[config.mk]
export PLATFORM = ihp-sg13g2
export DESIGN_NAME = store_unit_flat
export DESIGN_NICKNAME = d
export VERILOG_FILES = /design/src/rtl/riscv_mem_pkg.sv /design/src/rtl/store_unit_if.sv /design/src/rtl/store_align.sv /design/src/rtl/store_unit.sv /design/src/flat_wrapper.sv
export SDC_FILE = /design/constraint.sdc
export NUM_CORES = 1
export LEC_CHECK = 0
export ABC_AREA = 0
export ABC_CLOCK_PERIOD_IN_PS = 1350
export BUFFER_PORTS_ARGS = -buffer_cell sg13g2_buf_4
export CAP_MARGIN = 20
export CELL_PAD_IN_SITES_DETAIL_PLACEMENT = 0
export CELL_PAD_IN_SITES_GLOBAL_PLACEMENT = 1
export CORE_MARGIN = 35
export CORE_UTILIZATION = 44
export CTS_BUF_LIST = sg13g2_buf_8
export CTS_CLUSTER_DIAMETER = 30
export DETAILED_ROUTE_END_ITERATION = 12
export PLACE_DENSITY = 0.94
export SLEW_MARGIN = 20
export SYNTH_ARGS = -nofsm -noshare
export SYNTH_HDL_FRONTEND = slang
export SYNTH_SLANG_ARGS = --single-unit
[constraint.sdc]
create_clock -name clk -period 1.35 [get_ports clk]
set_input_delay 0.2025 -clock clk [delete_from_list [all_inputs] [get_ports clk]]
set_output_delay 0.2025 -clock clk [all_outputs]
set_load 0.01 [all_outputs]
[src/rtl/riscv_mem_pkg.sv]
// riscv_mem_pkg: funct3 encodings shared with the load path, store FSM states and error codes
package riscv_mem_pkg;
  localparam logic [2:0] F3_SB = 3'b000;
  localparam logic [2:0] F3_SH = 3'b001;
  localparam logic [2:0] F3_SW = 3'b010;
  localparam logic [1:0] ERR_OK = 2'b00;
  localparam logic [1:0] ERR_MISALIGN = 2'b01;
  localparam logic [1:0] ERR_FUNCT3 = 2'b10;
  localparam logic [1:0] ERR_TIMEOUT = 2'b11;
  typedef enum logic [1:0] {S_IDLE, S_CHECK, S_READ, S_WRITE} state_t;
endpackage

[src/rtl/store_unit_if.sv]
// store_unit_if: core request/completion and single-word memory port of the store unit
interface store_unit_if #(
  parameter int AW = 32
);
  logic req_valid;
  logic req_ready;
  logic [AW-1:0] req_addr;
  logic [31:0] req_data;
  logic [2:0] req_funct3;
  logic done;
  logic [1:0] err_code;
  logic [AW-1:0] mem_addr;
  logic [31:0] mem_wdata;
  logic [3:0] mem_wstrb;
  logic mem_we;
  logic mem_re;
  logic [31:0] mem_rdata;
  logic mem_ready;
  modport slave (
    input req_valid, req_addr, req_data, req_funct3, mem_rdata, mem_ready,
    output req_ready, done, err_code, mem_addr, mem_wdata, mem_wstrb, mem_we, mem_re
  );
  modport master (
    output req_valid, req_addr, req_data, req_funct3, mem_rdata, mem_ready,
    input req_ready, done, err_code, mem_addr, mem_wdata, mem_wstrb, mem_we, mem_re
  );
endinterface

[src/rtl/store_align.sv]
// store_align: places SB/SH/SW data on its byte lanes and flags natural-alignment violations
module store_align
  import riscv_mem_pkg::*;
(
  input  logic [1:0]  a,
  input  logic [2:0]  funct3,
  input  logic [31:0] data,
  output logic [31:0] wdata,
  output logic [3:0]  wstrb,
  output logic        misaligned
);
  assign wstrb = funct3 == F3_SB ? 4'b0001 << a :
                 funct3 == F3_SH ? 4'b0011 << a :
                 funct3 == F3_SW ? 4'b1111 : 4'b0000;
  assign wdata = funct3 == F3_SB ? {24'b0, data[7:0]} << {a, 3'b000} :
                 funct3 == F3_SH ? {16'b0, data[15:0]} << {a, 3'b000} :
                 funct3 == F3_SW ? data : 32'b0;
  assign misaligned = (funct3 == F3_SH && a[0]) || (funct3 == F3_SW && a != 2'b00);
endmodule

[src/rtl/store_unit.sv]
// store_unit: RISC-V SB/SH/SW store path with lane alignment, strobes and wait timeout
// STORE_RMW_EN: memory lacks byte enables, SB/SH become read-merge-write
module store_unit
  import riscv_mem_pkg::*;
#(
  parameter int ADDR_WIDTH = 32,
  parameter int MAX_WAIT = 255
) (
  input logic clk,
  input logic reset,
  store_unit_if.slave bus
);
`ifdef STORE_RMW_EN
  localparam bit RMW = 1'b1;
`else
  localparam bit RMW = 1'b0;
`endif
  localparam int CW = $clog2(MAX_WAIT + 1);
  state_t state, state_nx;
  logic [1:0] a_q;
  logic [31:0] data_q;
  logic [2:0] f3_q;
  logic [CW-1:0] wait_cnt;
  logic done_q, done_nx;
  logic [1:0] err_q, err_nx;
  logic [ADDR_WIDTH-1:0] addr_q;
  logic [31:0] wdata_q;
  logic [3:0] wstrb_q;
  logic [31:0] al_wdata;
  logic [3:0] al_wstrb;
  logic al_mis, bad_f3, busy, tmo;
  logic [31:0] lane_mask;
  store_align u_align (
    .a(a_q),
    .funct3(f3_q),
    .data(data_q),
    .wdata(al_wdata),
    .wstrb(al_wstrb),
    .misaligned(al_mis)
  );
  assign bad_f3 = f3_q > F3_SW;
  assign busy = state == S_READ || state == S_WRITE;
  // the stall that would make the count reach MAX_WAIT aborts instead
  assign tmo = busy && !bus.mem_ready && wait_cnt == CW'(MAX_WAIT - 1);
  assign lane_mask = {{8{al_wstrb[3]}}, {8{al_wstrb[2]}}, {8{al_wstrb[1]}}, {8{al_wstrb[0]}}};
  always_comb begin
    state_nx = state;
    done_nx = 1'b0;
    err_nx = ERR_OK;
    case (state)
      S_IDLE: state_nx = bus.req_valid ? S_CHECK : S_IDLE;
      S_CHECK: begin
        state_nx = (bad_f3 || al_mis) ? S_IDLE : (RMW && f3_q != F3_SW) ? S_READ : S_WRITE;
        done_nx = bad_f3 || al_mis;
        err_nx = bad_f3 ? ERR_FUNCT3 : al_mis ? ERR_MISALIGN : ERR_OK;
      end
      S_READ: begin
        state_nx = bus.mem_ready ? S_WRITE : tmo ? S_IDLE : S_READ;
        done_nx = tmo;
        err_nx = tmo ? ERR_TIMEOUT : ERR_OK;
      end
      S_WRITE: begin
        state_nx = (bus.mem_ready || tmo) ? S_IDLE : S_WRITE;
        done_nx = bus.mem_ready || tmo;
        err_nx = tmo ? ERR_TIMEOUT : ERR_OK;
      end
      default: state_nx = S_IDLE;
    endcase
  end
  always_ff @(posedge clk) begin
    if (reset) begin
      state <= S_IDLE;
      wait_cnt <= '0;
      done_q <= 1'b0;
      err_q <= ERR_OK;
      addr_q <= '0;
      wdata_q <= '0;
      wstrb_q <= '0;
      a_q <= '0;
      data_q <= '0;
      f3_q <= '0;
    end else begin
      state <= state_nx;
      done_q <= done_nx;
      err_q <= err_nx;
      wait_cnt <= state_nx != state ? '0 : (busy && !bus.mem_ready) ? wait_cnt + 1'b1 : wait_cnt;
      if (state == S_IDLE && bus.req_valid) begin
        addr_q <= {bus.req_addr[ADDR_WIDTH-1:2], 2'b00};
        a_q <= bus.req_addr[1:0];
        data_q <= bus.req_data;
        f3_q <= bus.req_funct3;
      end
      if (state == S_CHECK) begin
        wdata_q <= al_wdata;
        wstrb_q <= RMW ? 4'b1111 : al_wstrb;
      end
      if (state == S_READ && bus.mem_ready) wdata_q <= (bus.mem_rdata & ~lane_mask) | al_wdata;
    end
  end
  assign bus.req_ready = state == S_IDLE;
  assign bus.done = done_q;
  assign bus.err_code = err_q;
  assign bus.mem_addr = addr_q;
  assign bus.mem_wdata = wdata_q;
  assign bus.mem_wstrb = wstrb_q;
  assign bus.mem_we = state == S_WRITE;
  assign bus.mem_re = RMW && state == S_READ;
endmodule
[src/flat_wrapper.sv]
// flat-port wrapper written by rule: the top's interface ports become plain ports
module store_unit_flat import riscv_mem_pkg::*;
#(
  parameter int ADDR_WIDTH = 32,
  parameter int MAX_WAIT = 255
)
  (clk, reset, bus_req_valid, bus_req_addr, bus_req_data, bus_req_funct3, bus_mem_rdata, bus_mem_ready, bus_req_ready, bus_done, bus_err_code, bus_mem_addr, bus_mem_wdata, bus_mem_wstrb, bus_mem_we, bus_mem_re);
  store_unit_if bus_i ();
  input logic clk;
  input logic reset;
  input wire logic [$bits(bus_i.req_valid)-1:0] bus_req_valid;
  input wire logic [$bits(bus_i.req_addr)-1:0] bus_req_addr;
  input wire logic [$bits(bus_i.req_data)-1:0] bus_req_data;
  input wire logic [$bits(bus_i.req_funct3)-1:0] bus_req_funct3;
  input wire logic [$bits(bus_i.mem_rdata)-1:0] bus_mem_rdata;
  input wire logic [$bits(bus_i.mem_ready)-1:0] bus_mem_ready;
  output wire logic [$bits(bus_i.req_ready)-1:0] bus_req_ready;
  output wire logic [$bits(bus_i.done)-1:0] bus_done;
  output wire logic [$bits(bus_i.err_code)-1:0] bus_err_code;
  output wire logic [$bits(bus_i.mem_addr)-1:0] bus_mem_addr;
  output wire logic [$bits(bus_i.mem_wdata)-1:0] bus_mem_wdata;
  output wire logic [$bits(bus_i.mem_wstrb)-1:0] bus_mem_wstrb;
  output wire logic [$bits(bus_i.mem_we)-1:0] bus_mem_we;
  output wire logic [$bits(bus_i.mem_re)-1:0] bus_mem_re;
  assign bus_i.req_valid = bus_req_valid;
  assign bus_i.req_addr = bus_req_addr;
  assign bus_i.req_data = bus_req_data;
  assign bus_i.req_funct3 = bus_req_funct3;
  assign bus_i.mem_rdata = bus_mem_rdata;
  assign bus_i.mem_ready = bus_mem_ready;
  assign bus_req_ready = bus_i.req_ready;
  assign bus_done = bus_i.done;
  assign bus_err_code = bus_i.err_code;
  assign bus_mem_addr = bus_i.mem_addr;
  assign bus_mem_wdata = bus_i.mem_wdata;
  assign bus_mem_wstrb = bus_i.mem_wstrb;
  assign bus_mem_we = bus_i.mem_we;
  assign bus_mem_re = bus_i.mem_re;
  store_unit #(.ADDR_WIDTH(ADDR_WIDTH), .MAX_WAIT(MAX_WAIT)) u_core (.clk(clk), .reset(reset), .bus(bus_i));
endmodule
==> impl_metrics.yaml, run 1 <==
clock_network:
  cts_buffer_depth: 3
  cts.sinks: 116
  cts_tree: "built"
  clk_pin_slew_ns: 0.02
  h-tree-depth: 5
  cts_made_buffers: 49
  cts-root-buf: "buf_8"
  cts_setup_buffers: 0
  clock_latency_ns: 0.30
timing:
  fin_crit_sh: 0.933
  fmax_ghz: 0.794
  clock_skew_ns: 0.00564
  timing.setup.tns_ns: 0
  layout_min_cycle_time_ns: 1.26
  finalMaxSlewViolations: 0
  hold_violations: 0
  setup_viol: 0
  fanout_violations: 1
  rsz0062_at_grt: "no"
  tightest_slew_ns: 0.330
  slew-limit-headroom: 0.869
synthesis:
  ys_ff_latch: 116
  syn_avg_cell_area_um2: 16.1
  ys_warn_count: 1
  yosysSeqAreaShare: 0.474
  synthesis.area_mm2: 0.0120
  synthFlopType: "dfrbpq_1"
  syn_inst: 745
  ys_types: 39
pwr:
  p_per_area_mw_per_mm2: 783
  ir_worst_vdd_mv: 24.4
  p_leak_nw: 713
placed_design:
  hpwl_um: 25900
  port_buffers: 173
  place_area_mm2: 0.0152
  gp_congestion: 0.582
  dp.cells: 1056
route:
  vias_per_cell: 5.45
  postRouteAntennaNets: 0
  drtPass1Iterations: 4
  drc_errors: 0
  first_iter_violations: 241
  wl_per_cell_um: 28.0
  vias: 6089
  routed_wl_um: 31300
cells_and_area:
  syn2layout_area_growth_pct: 37.1
  drive_gt1_frac: 0.245
  stdcell_area_mm2: 0.0164
  instances_no_fill: 1117
  nets: 1210
  num_antenna_cells: 0
  fill_cells: 1378
global_route:
  grt.total_usage: 0.0740
  grt.overflow.total: 0
  antenna_found_initial: 0
  grt_start_max_net_pins: 17
  grt_pass1_wl_um: 46200
  grt_pass1_vias: 6523
worst_setup_path:
  cp.arrival_ns: 1.43
  cpPeakStageDelay_ns: 0.27
  path_delay_family: "buffers and inverters"
  required_ns: 1.52
  critPathCaptureType: "flip-flop"
  reg2reg_slack_ns: 0.09
  cp-start-kind: "flip-flop"
  crit_fanout: 8
  crit_type: "reg -> reg"
  cp_num_buf_inv: 3
  path_cells: "buf_1 -> inv_1 -> a221oi_1 -> buf_1 -> o21ai_1 -> a21oi_1"
  crit_top_cell: "buf_1"
  slowest_stage: "dfrbpq_1"
floorplan:
  rows: 42
  coreArea_mm2: 0.0261
  pin_count: 177
  start_util: 0.458
  chipHeight_um: 235
  dieArea_mm2: 0.0552
  taps: 0
  dieWidth_um: 235
job:
  max_cap_viol_count: 0
run_status:
  violations: "max-fanout violations"
  status: "finished with violations"
min_path:
  worstHoldPathType: "in -> reg"
==> path summary, 6_finish.rpt <==
path                                              from                                     to  depth (start not counted)
hold reg to reg   u_core.bus.mem_addr[11]$_SDFFE_PP0P_   u_core.bus.mem_addr[11]$_SDFFE_PP0P_                          2
setup / recovery            u_core.a_q[0]$_SDFFE_PP0P_  u_core.bus.mem_wdata[19]$_SDFFE_PP0P_                          6
hold / removal                                   reset   u_core.bus.mem_wstrb[1]$_SDFFE_PP0P_                          2
setup reg to reg            u_core.a_q[0]$_SDFFE_PP0P_  u_core.bus.mem_wdata[19]$_SDFFE_PP0P_                          6
==> flip-flops by register name, indices dropped and copies added, names as in the netlist <==
name and count:
u_core.bus.mem_wstrb 4, u_core.bus.done 1, u_core.wait_cnt 8, u_core.a_q 2, u_core.bus.err_code 2, u_core.bus.mem_wdata 32
u_core.state 2, u_core.f3_q 3, u_core.data_q 32, u_core.bus.mem_addr 30
==> metal layers <==
layer / global-route usage / share of wire / wire length, um / vias up
Metal3: 0.135 / 0.49 / 15400 / 105
Metal1: - / - / - / 3254
Metal5: 0 / 0.00013 / 4 / -
Metal2: 0.162 / 0.49 / 15300 / 2728
Metal4: 0.00132 / 0.018 / 570 / 2
==> stage by stage <==
step	hold slack, ns	utilization	total power, mW	setup slack (ns)
final	0.0598	0.628	12.9	0.0901
after global routing	0.0350	0.628	13.5	0.00487
after CTS	0.0477	0.628	12.9	0.0875
after detailed placement	0.289	0.582	8.99	0.114
after global placement	0.287	0.582	8.94	0.109
after floorplan	0.277	-	7.86	0.369
==> layout by cell type (no fill, tap or decap), types with 5 or more instances in the layout <==
cell type,instances
and3_1,40
nor3_1,19
tiehi,116
nor2b_1,5
buf_8,56
and4_1,8
buf_2,15
buf_1,72
nor4_1,10
and2_1,8
nor4_2,19
a21oi_1,105
dfrbpq_1,116
nand3_1,25
buf_4,174
o21ai_1,46
nand2b_1,7
nor2_1,37
xnor2_1,6
mux2_1,16
inv_1,35
nand2_1,150
==> power breakdown <==
part,internal (mW),switching [mW]
Sequential,5.54,0.302
Combinational,1.51,1.61
Clock,2.67,1.24
Total,9.72,3.15
==> cells in the mapped netlist, types with 8 or more instances <==
cell type,n,area share
dfrbpq_1,116,0.47
buf_1,25,0.015
buf_4,15,0.018
and3_1,40,0.042
nand3_1,25,0.019
and2_1,8,0.0061
buf_2,20,0.015
a21oi_1,105,0.079
nor4_1,10,0.0091
buf_8,11,0.022
o21ai_1,46,0.035
and4_1,8,0.0097
nor4_2,19,0.035
nor2_1,37,0.022
mux2_1,16,0.024
nor3_1,19,0.014
nand2_1,150,0.091
inv_1,23,0.010
==> cell families after synthesis <==
| kind of cell | Yosys count | synth area share |
|---|---|---|
| other | 2 | 0.00121 |
| AO/OA/AOI/OAI | 160 | 0.124 |
| multiplexers | 16 | 0.0242 |
| AND/OR/NAND/NOR | 345 | 0.274 |
| flip-flops | 116 | 0.474 |
| XOR/XNOR | 8 | 0.00969 |
| buffers and inverters | 98 | 0.0925 |
==> cell type report <==
| cell class | count | area [um^2] | area share |
|---|---|---|---|
| clock buffers | 49 | 1160 | 0.0704 |
| clock inverters | 12 | 65.3 | 0.00398 |
| inverters | 24 | 132 | 0.00806 |
| multi-input cells | 529 | 5180 | 0.315 |
| flip-flops and latches | 116 | 5680 | 0.346 |
| tie cells | 119 | 864 | 0.0526 |
| repair buffers | 268 | 3350 | 0.204 |
==> timing repair <==
| action | 4_1_cts | 5_1_grt |
|---|---|---|
| setup endpoints to repair | 0 | 2 |
| resized for setup | 0 | 1 |
| hold buffers | 0 | 0 |
Power figures use the tool's default switching activity.
==> run 2, diff against run 1 <==
- ABC_AREA: 0 -> 1
- CORE_UTILIZATION: 44 -> 42
==> run 2 against run 1 <==
Net effect: the flow still finishes with violations (max-fanout violations); first-iteration DRC count rose by 1.2%; wire length fell by 6.7%; area after synthesis fell by 9.9%; global-route usage fell by 0.067 points; critical path depth rose by 2; sequential share of layout area rose by 1.5 points; design area fell by 4.1%; total power fell by 10%; critical endpoint is now u_core.bus.mem_wdata[5]$_SDFFE_PP0P_; largest power group unchanged.
==> impl_metrics.yaml, run 2 <==
run_status:
  status: "finished with violations"
  violations: "max-fanout violations"
timing:
  timing.setup.tns_ns: 0
  finalMaxSlewViolations: 0
  tightest_slew_ns: 0.269
  rsz0062_at_grt: "no"
  fanout_violations: 1
  fmax_ghz: 0.803
  whs_ns: 0.0730
  slew-limit-headroom: 0.893
  clock_skew_ns: 0.00493
  fin_ws_ns: 0.104
  layout_min_cycle_time_ns: 1.25
  fin_crit_sh: 0.923
  hold_violations: 0
  setup_viol: 0
min_path:
  worstHoldPathType: "in -> reg"
placed_design:
  gp_congestion: 0.533
  port_buffers: 173
  post-place-ws_ns: 0.119
  hpwl_um: 24100
synthesis:
  ys_warn_count: 1
  ys_ff_latch: 116
  yosysTopAreaCell: "dfrbpq_1"
  synthFlopType: "dfrbpq_1"
  yosysTopAreaCellShare: 0.526
  ys_types: 25
  synthesis.area_mm2: 0.0108
  syn_inst: 734
  yosysSeqAreaShare: 0.526
  synthTopCellsByCount: "dfrbpq_1 (116), nand2_1 (113), o21ai_1 (112)"
  yosysMostFrequentCell: "dfrbpq_1"
  netlist_top_cells_area: "dfrbpq_1 (53%), o21ai_1 (9.4%), a21oi_1 (8.5%)"
  syn_avg_cell_area_um2: 14.7
worst_setup_path:
  slowest_stage: "dfrbpq_1"
  cp_num_buf_inv: 4
  cp-start-kind: "flip-flop"
  required_ns: 1.52
  crit_fanout: 8
  crit_type: "reg -> reg"
  cpPeakStageDelay_ns: 0.23
  cp.arrival_ns: 1.41
  path_delay_family: "buffers and inverters"
  critPathCaptureType: "flip-flop"
  path_cells: "inv_1 -> nor2_2 -> inv_2 -> nand2_1 -> buf_4 -> buf_1 -> o21ai_1 -> a21oi_1"
route:
  postRouteAntennaNets: 0
  drc_errors: 0
  vias_per_cell: 5.12
  metal2Wirelength_um: 16300
  first_iter_violations: 244
  drtPass1Iterations: 4
  vias: 5789
  metal4WireLength_um: 503
  metal3_length_um: 12400
  routed_wl_um: 29100
  wl_per_cell_um: 25.8
global_route:
  grt.total_usage: 0.0734
  grt_pass1_vias: 6069
  grt_pass1_wl_um: 42800
  grt_start_max_net_pins: 17
  antenna_found_initial: 0
  grt.overflow.total: 0
clock_network:
  cts_tree: "built"
  clk_pin_slew_ns: 0.02
  cts-root-buf: "buf_8"
  cts.sinks: 116
  clock_latency_ns: 0.30
  cts_buffer_depth: 3
  h-tree-depth: 5
  cts_made_buffers: 49
cells_and_area:
  final_core_util: 0.634
  syn2layout_area_growth_pct: 45.9
  num_antenna_cells: 0
  layout_commonest_cell: "buf_4"
  register_area_mm2: 0.00568
  fill_cells: 1364
  multi_input_area_mm2: 0.00420
  drive_gt1_frac: 0.239
  nets: 1224
  final_cell_mix: "buf_4 (178), dfrbpq_1 (116), tiehi (116)"
floorplan:
  start_util: 0.435
  pin_count: 177
  chipHeight_um: 230
  coreArea_mm2: 0.0248
  dieWidth_um: 230
  taps: 0
  rows: 41
  dieArea_mm2: 0.0531
pwr:
  p_leak_nw: 668
  ir_worst_vdd_mv: 27.1
  p_per_area_mw_per_mm2: 732
job:
  max_cap_viol_count: 0
-- run 2: changes by cell type after synthesis, sizes merged, moves of 29 or more --
cell   delta
nand2    -36
nor4     -29
o21ai    +66
inv      +58
and3     -40
-- run 2: final timing paths --
check                                       startpoint                                     to  slack, ns  cells past startpoint
hold reg to reg   u_core.bus.mem_addr[25]$_SDFFE_PP0P_   u_core.bus.mem_addr[25]$_SDFFE_PP0P_       0.29                      2
setup reg to reg            u_core.state[0]$_SDFF_PP0_   u_core.bus.mem_wdata[5]$_SDFFE_PP0P_       0.10                      8
hold / removal                       bus_mem_rdata[16]  u_core.bus.mem_wdata[16]$_SDFFE_PP0P_       0.07                      3
setup / recovery            u_core.state[0]$_SDFF_PP0_   u_core.bus.mem_wdata[5]$_SDFFE_PP0P_       0.10                      8
-- run 2: repair_timing --
action | in CTS | in global routing
gates resized for setup | 0 | 1
hold endpoints to repair | 0 | 1
setup endpoints to repair | 0 | 5
hold buffers | 0 | 1
setup buffers | 0 | 1
-- run 2: area by class of cell --
| cell class | instances | area share |
|---|---|---|
| Clock buffer | 49 | 0.0733 |
| Clock inverter | 12 | 0.00414 |
| Inverter | 82 | 0.0290 |
| Multi-Input combinational cell | 485 | 0.266 |
| Sequential cell | 116 | 0.361 |
| Tie cell | 119 | 0.0548 |
| Timing Repair Buffer | 268 | 0.212 |
-- run 2: metal layers --
layer,vias to the layer above,GRT usage,share of wire
Metal3,97,0.117,0.42
Metal5,-,0,0
Metal2,2516,0.184,0.56
Metal4,0,0,0.017
Metal1,3176,-,-
-- run 2: through the flow --
| stage | std cells | power (mW) | instance area (um^2) |
|---|---|---|---|
| after CTS | 1129 | 11.6 | 15700 |
| after global placement | 1068 | 7.65 | 14500 |
| final | 1131 | 11.5 | 15800 |
| after global routing | 1131 | 12.0 | 15800 |
| after detailed placement | 1068 | 7.68 | 14500 |
| after floorplan | 851 | 6.59 | 11700 |
-- run 2: power breakdown --
group / total (mW) / internal, mW / switching, mW
Combinational: 2.04 / 0.923 / 1.11
Sequential: 5.61 / 5.36 / 0.249
Clock: 3.88 / 2.67 / 1.21
Total: 11.5 / 8.96 / 2.57
-- run 2: worst reg2reg max path, stage by stage, from the launching register on --
cell and delay [ns]:
dfrbpq_1 0.23, inv_1 0.07, nor2_2 0.07, inv_2 0.05, nand2_1 0.14, buf_4 0.17
buf_1 0.19, o21ai_1 0.10, a21oi_1 0.09
-- run 2: logic make-up (layout without fill, tap and decap cells) --
| kind of cell | after synthesis | after routing | synth area share |
|---|---|---|---|
| and+or+nand+nor | 261 | 261 | 0.195 |
| AOI/OAI and AO/OA | 220 | 220 | 0.188 |
| buffers and inverters | 131 | 411 | 0.0840 |
| DFF | 116 | 116 | 0.526 |
| xor gates and xnor gates | 4 | 4 | 0.00537 |
| other | 2 | 119 | 0.00134 |
==> run 3, diff against run 2 <==
- ABC_AREA: 1 -> 0
- CORE_UTILIZATION: 42 -> 44
- PLACE_DENSITY: 0.94 -> unset
- PLACE_DENSITY_LB_ADDON: unset -> 0.1
- TNS_END_PERCENT: unset -> 5
==> run 3 against run 2 <==
Net effect: the run still ends with max-fanout violations unresolved; sequential cell count stayed put; die area is 4.1% higher; register-to-register slack hardly changed; combinational power is 51% higher; non-clock buffer count is 1 higher; cell count is 1.1% lower; critical path type unchanged.
==> impl_metrics.yaml, run 3 (synthesis gave the netlist of run 1 again) <==
run_status:
  status: "finished with violations"
  violations: "max-fanout violations"
worst_setup_path:
  r2r-start: "u_core.f3_q[0]$_SDFFE_PP0P_"
  crit_type: "reg -> reg"
  reg2reg_to: "u_core.bus.mem_wdata[26]$_SDFFE_PP0P_"
  reg2reg_slack_ns: 0.1
  required_ns: 1.53
  crit_path_end: "u_core.bus.mem_wdata[26]$_SDFFE_PP0P_"
  cp.arrival_ns: 1.43
  worstRegToRegCells: 6
  cp-start-kind: "flip-flop"
  critPathCaptureType: "flip-flop"
  cp-startpoint: "u_core.f3_q[0]$_SDFFE_PP0P_"
  crit_fanout: 8
global_route:
  grt.total_usage: 0.0759
  grt_pass1_vias: 6568
  grt_start_max_net_pins: 17
  grt.overflow.total: 0
  grt_pass1_wl_um: 47300
  antenna_found_initial: 0
floorplan:
  rows: 42
  start_util: 0.458
  pin_count: 177
  coreArea_mm2: 0.0261
  chipHeight_um: 235
  taps: 0
  dieArea_mm2: 0.0552
  dieWidth_um: 235
timing:
  tightest_slew_ns: 0.332
  fanout_violations: 1
  slew-limit-headroom: 0.868
  rsz0062_at_grt: "no"
  finalMaxSlewViolations: 0
  fmax_ghz: 0.798
  hold_violations: 0
  layout_min_cycle_time_ns: 1.25
  fin_ws_ns: 0.0971
  setup_viol: 0
  clock_skew_ns: 0.00432
  fin_crit_sh: 0.928
  timing.setup.tns_ns: 0
pwr:
  p_leak_nw: 713
  ir_worst_vdd_mv: 12.4
  p_total_mw: 12.8
  p_per_area_mw_per_mm2: 781
clock_network:
  postCtsHoldBufs: 0
  cts_resized: 0
  cts_buffer_depth: 3
  cts_tree: "built"
  cts_setup_buffers: 0
  cts_made_buffers: 49
  cts-root-buf: "buf_8"
  clock_latency_ns: 0.30
  h-tree-depth: 5
  cts.sinks: 116
  clk_pin_slew_ns: 0.02
cells_and_area:
  final_cell_mix: "buf_4 (175), nand2_1 (150), dfrbpq_1 (116), tiehi (116), a21oi_1 (105)"
  drive_gt1_frac: 0.247
  instances_no_fill: 1118
  layout_commonest_cell: "buf_4"
  syn2layout_area_growth_pct: 37.0
  nets: 1211
  final_core_util: 0.628
  num_antenna_cells: 0
min_path:
  min_path_cells: 3
  worstHoldPathType: "in -> reg"
placed_design:
  gp_congestion: 0.608
  dp.cells: 1057
  port_buffers: 173
  post-place-ws_ns: 0.0435
  hpwl_um: 26900
route:
  wl_per_cell_um: 28.4
  first_iter_violations: 287
  drtPass1Iterations: 5
  drc_errors: 0
  postRouteAntennaNets: 0
  routed_wl_um: 31800
  vias: 6152
  vias_per_cell: 5.50
job:
  max_cap_viol_count: 0
==> run 3: cell types whose count changed in the layout (fill, tap and decap cells not counted), moves of 8 or more <==
cell,previous run,this run
mux2_1,0,16
nand3_1,50,25
nor2_1,47,37
nor4_1,0,9
nor3_1,28,19
inv_1,90,35
o21ai_1,112,46
and3_1,0,40
nand2_1,113,150
and4_1,0,8
nor4_2,0,20
==> run 3: worst min-delay path by stage <==
| stage | start | end |
|---|---|---|
| 3_3_place_gp | u_core.bus.mem_addr[29]$_SDFFE_PP0P_ | u_core.bus.mem_addr[29]$_SDFFE_PP0P_ |
| 5_1_grt | bus_req_addr[23] | u_core.bus.mem_addr[23]$_SDFFE_PP0P_ |
| 2_1_floorplan | u_core.data_q[16]$_SDFFE_PP0P_ | u_core.data_q[16]$_SDFFE_PP0P_ |
| 6_report | bus_req_addr[28] | u_core.bus.mem_addr[28]$_SDFFE_PP0P_ |
| 3_5_place_dp | u_core.bus.mem_addr[25]$_SDFFE_PP0P_ | u_core.bus.mem_addr[25]$_SDFFE_PP0P_ |
| 4_1_cts | bus_req_addr[28] | u_core.bus.mem_addr[28]$_SDFFE_PP0P_ |
==> run 3: critical path, stage by stage, from the launching register on <==
cell	delay, ns
dfrbpq_1	0.22
buf_1	0.17
a21o_1	0.18
a21o_1	0.18
buf_1	0.14
nand3_1	0.14
a21oi_1	0.10
==> run 3: layout make-up <==
| type | count | area (um^2) |
|---|---|---|
| multi-input combinational | 529 | 5190 |
| clock buffer | 49 | 1160 |
| fill | 1401 | 9710 |
| clock inverter | 12 | 65.3 |
| timing repair buffer | 269 | 3330 |
| inverter | 24 | 132 |
| tie | 119 | 864 |
| sequential | 116 | 5680 |
==> run 3: per-stage QoR <==
step	cell area (um^2)	hold slack [ns]
floorplan	12800	0.277
global placement	15200	0.287
detailed placement	15200	0.294
CTS	16400	0.0481
global route	16400	0.0403
finish	16400	0.0671
==> run 3: per-layer routing <==
| metal | part of all wire | wire [um] | vias up | GRT usage |
|---|---|---|---|---|
| Metal1 | - | - | 3246 | - |
| Metal2 | 0.51 | 16200 | 2792 | 0.177 |
| Metal3 | 0.47 | 15000 | 112 | 0.130 |
| Metal4 | 0.020 | 628 | 2 | 0.000934 |
| Metal5 | 0 | 0 | - | 0 |
==> run 3: report_power, final <==
part / switching, mW / total [mW] / internal [mW]
clock network: 1.22 / 3.89 / 2.67
registers: 0.321 / 5.86 / 5.54
logic: 1.60 / 3.08 / 1.47
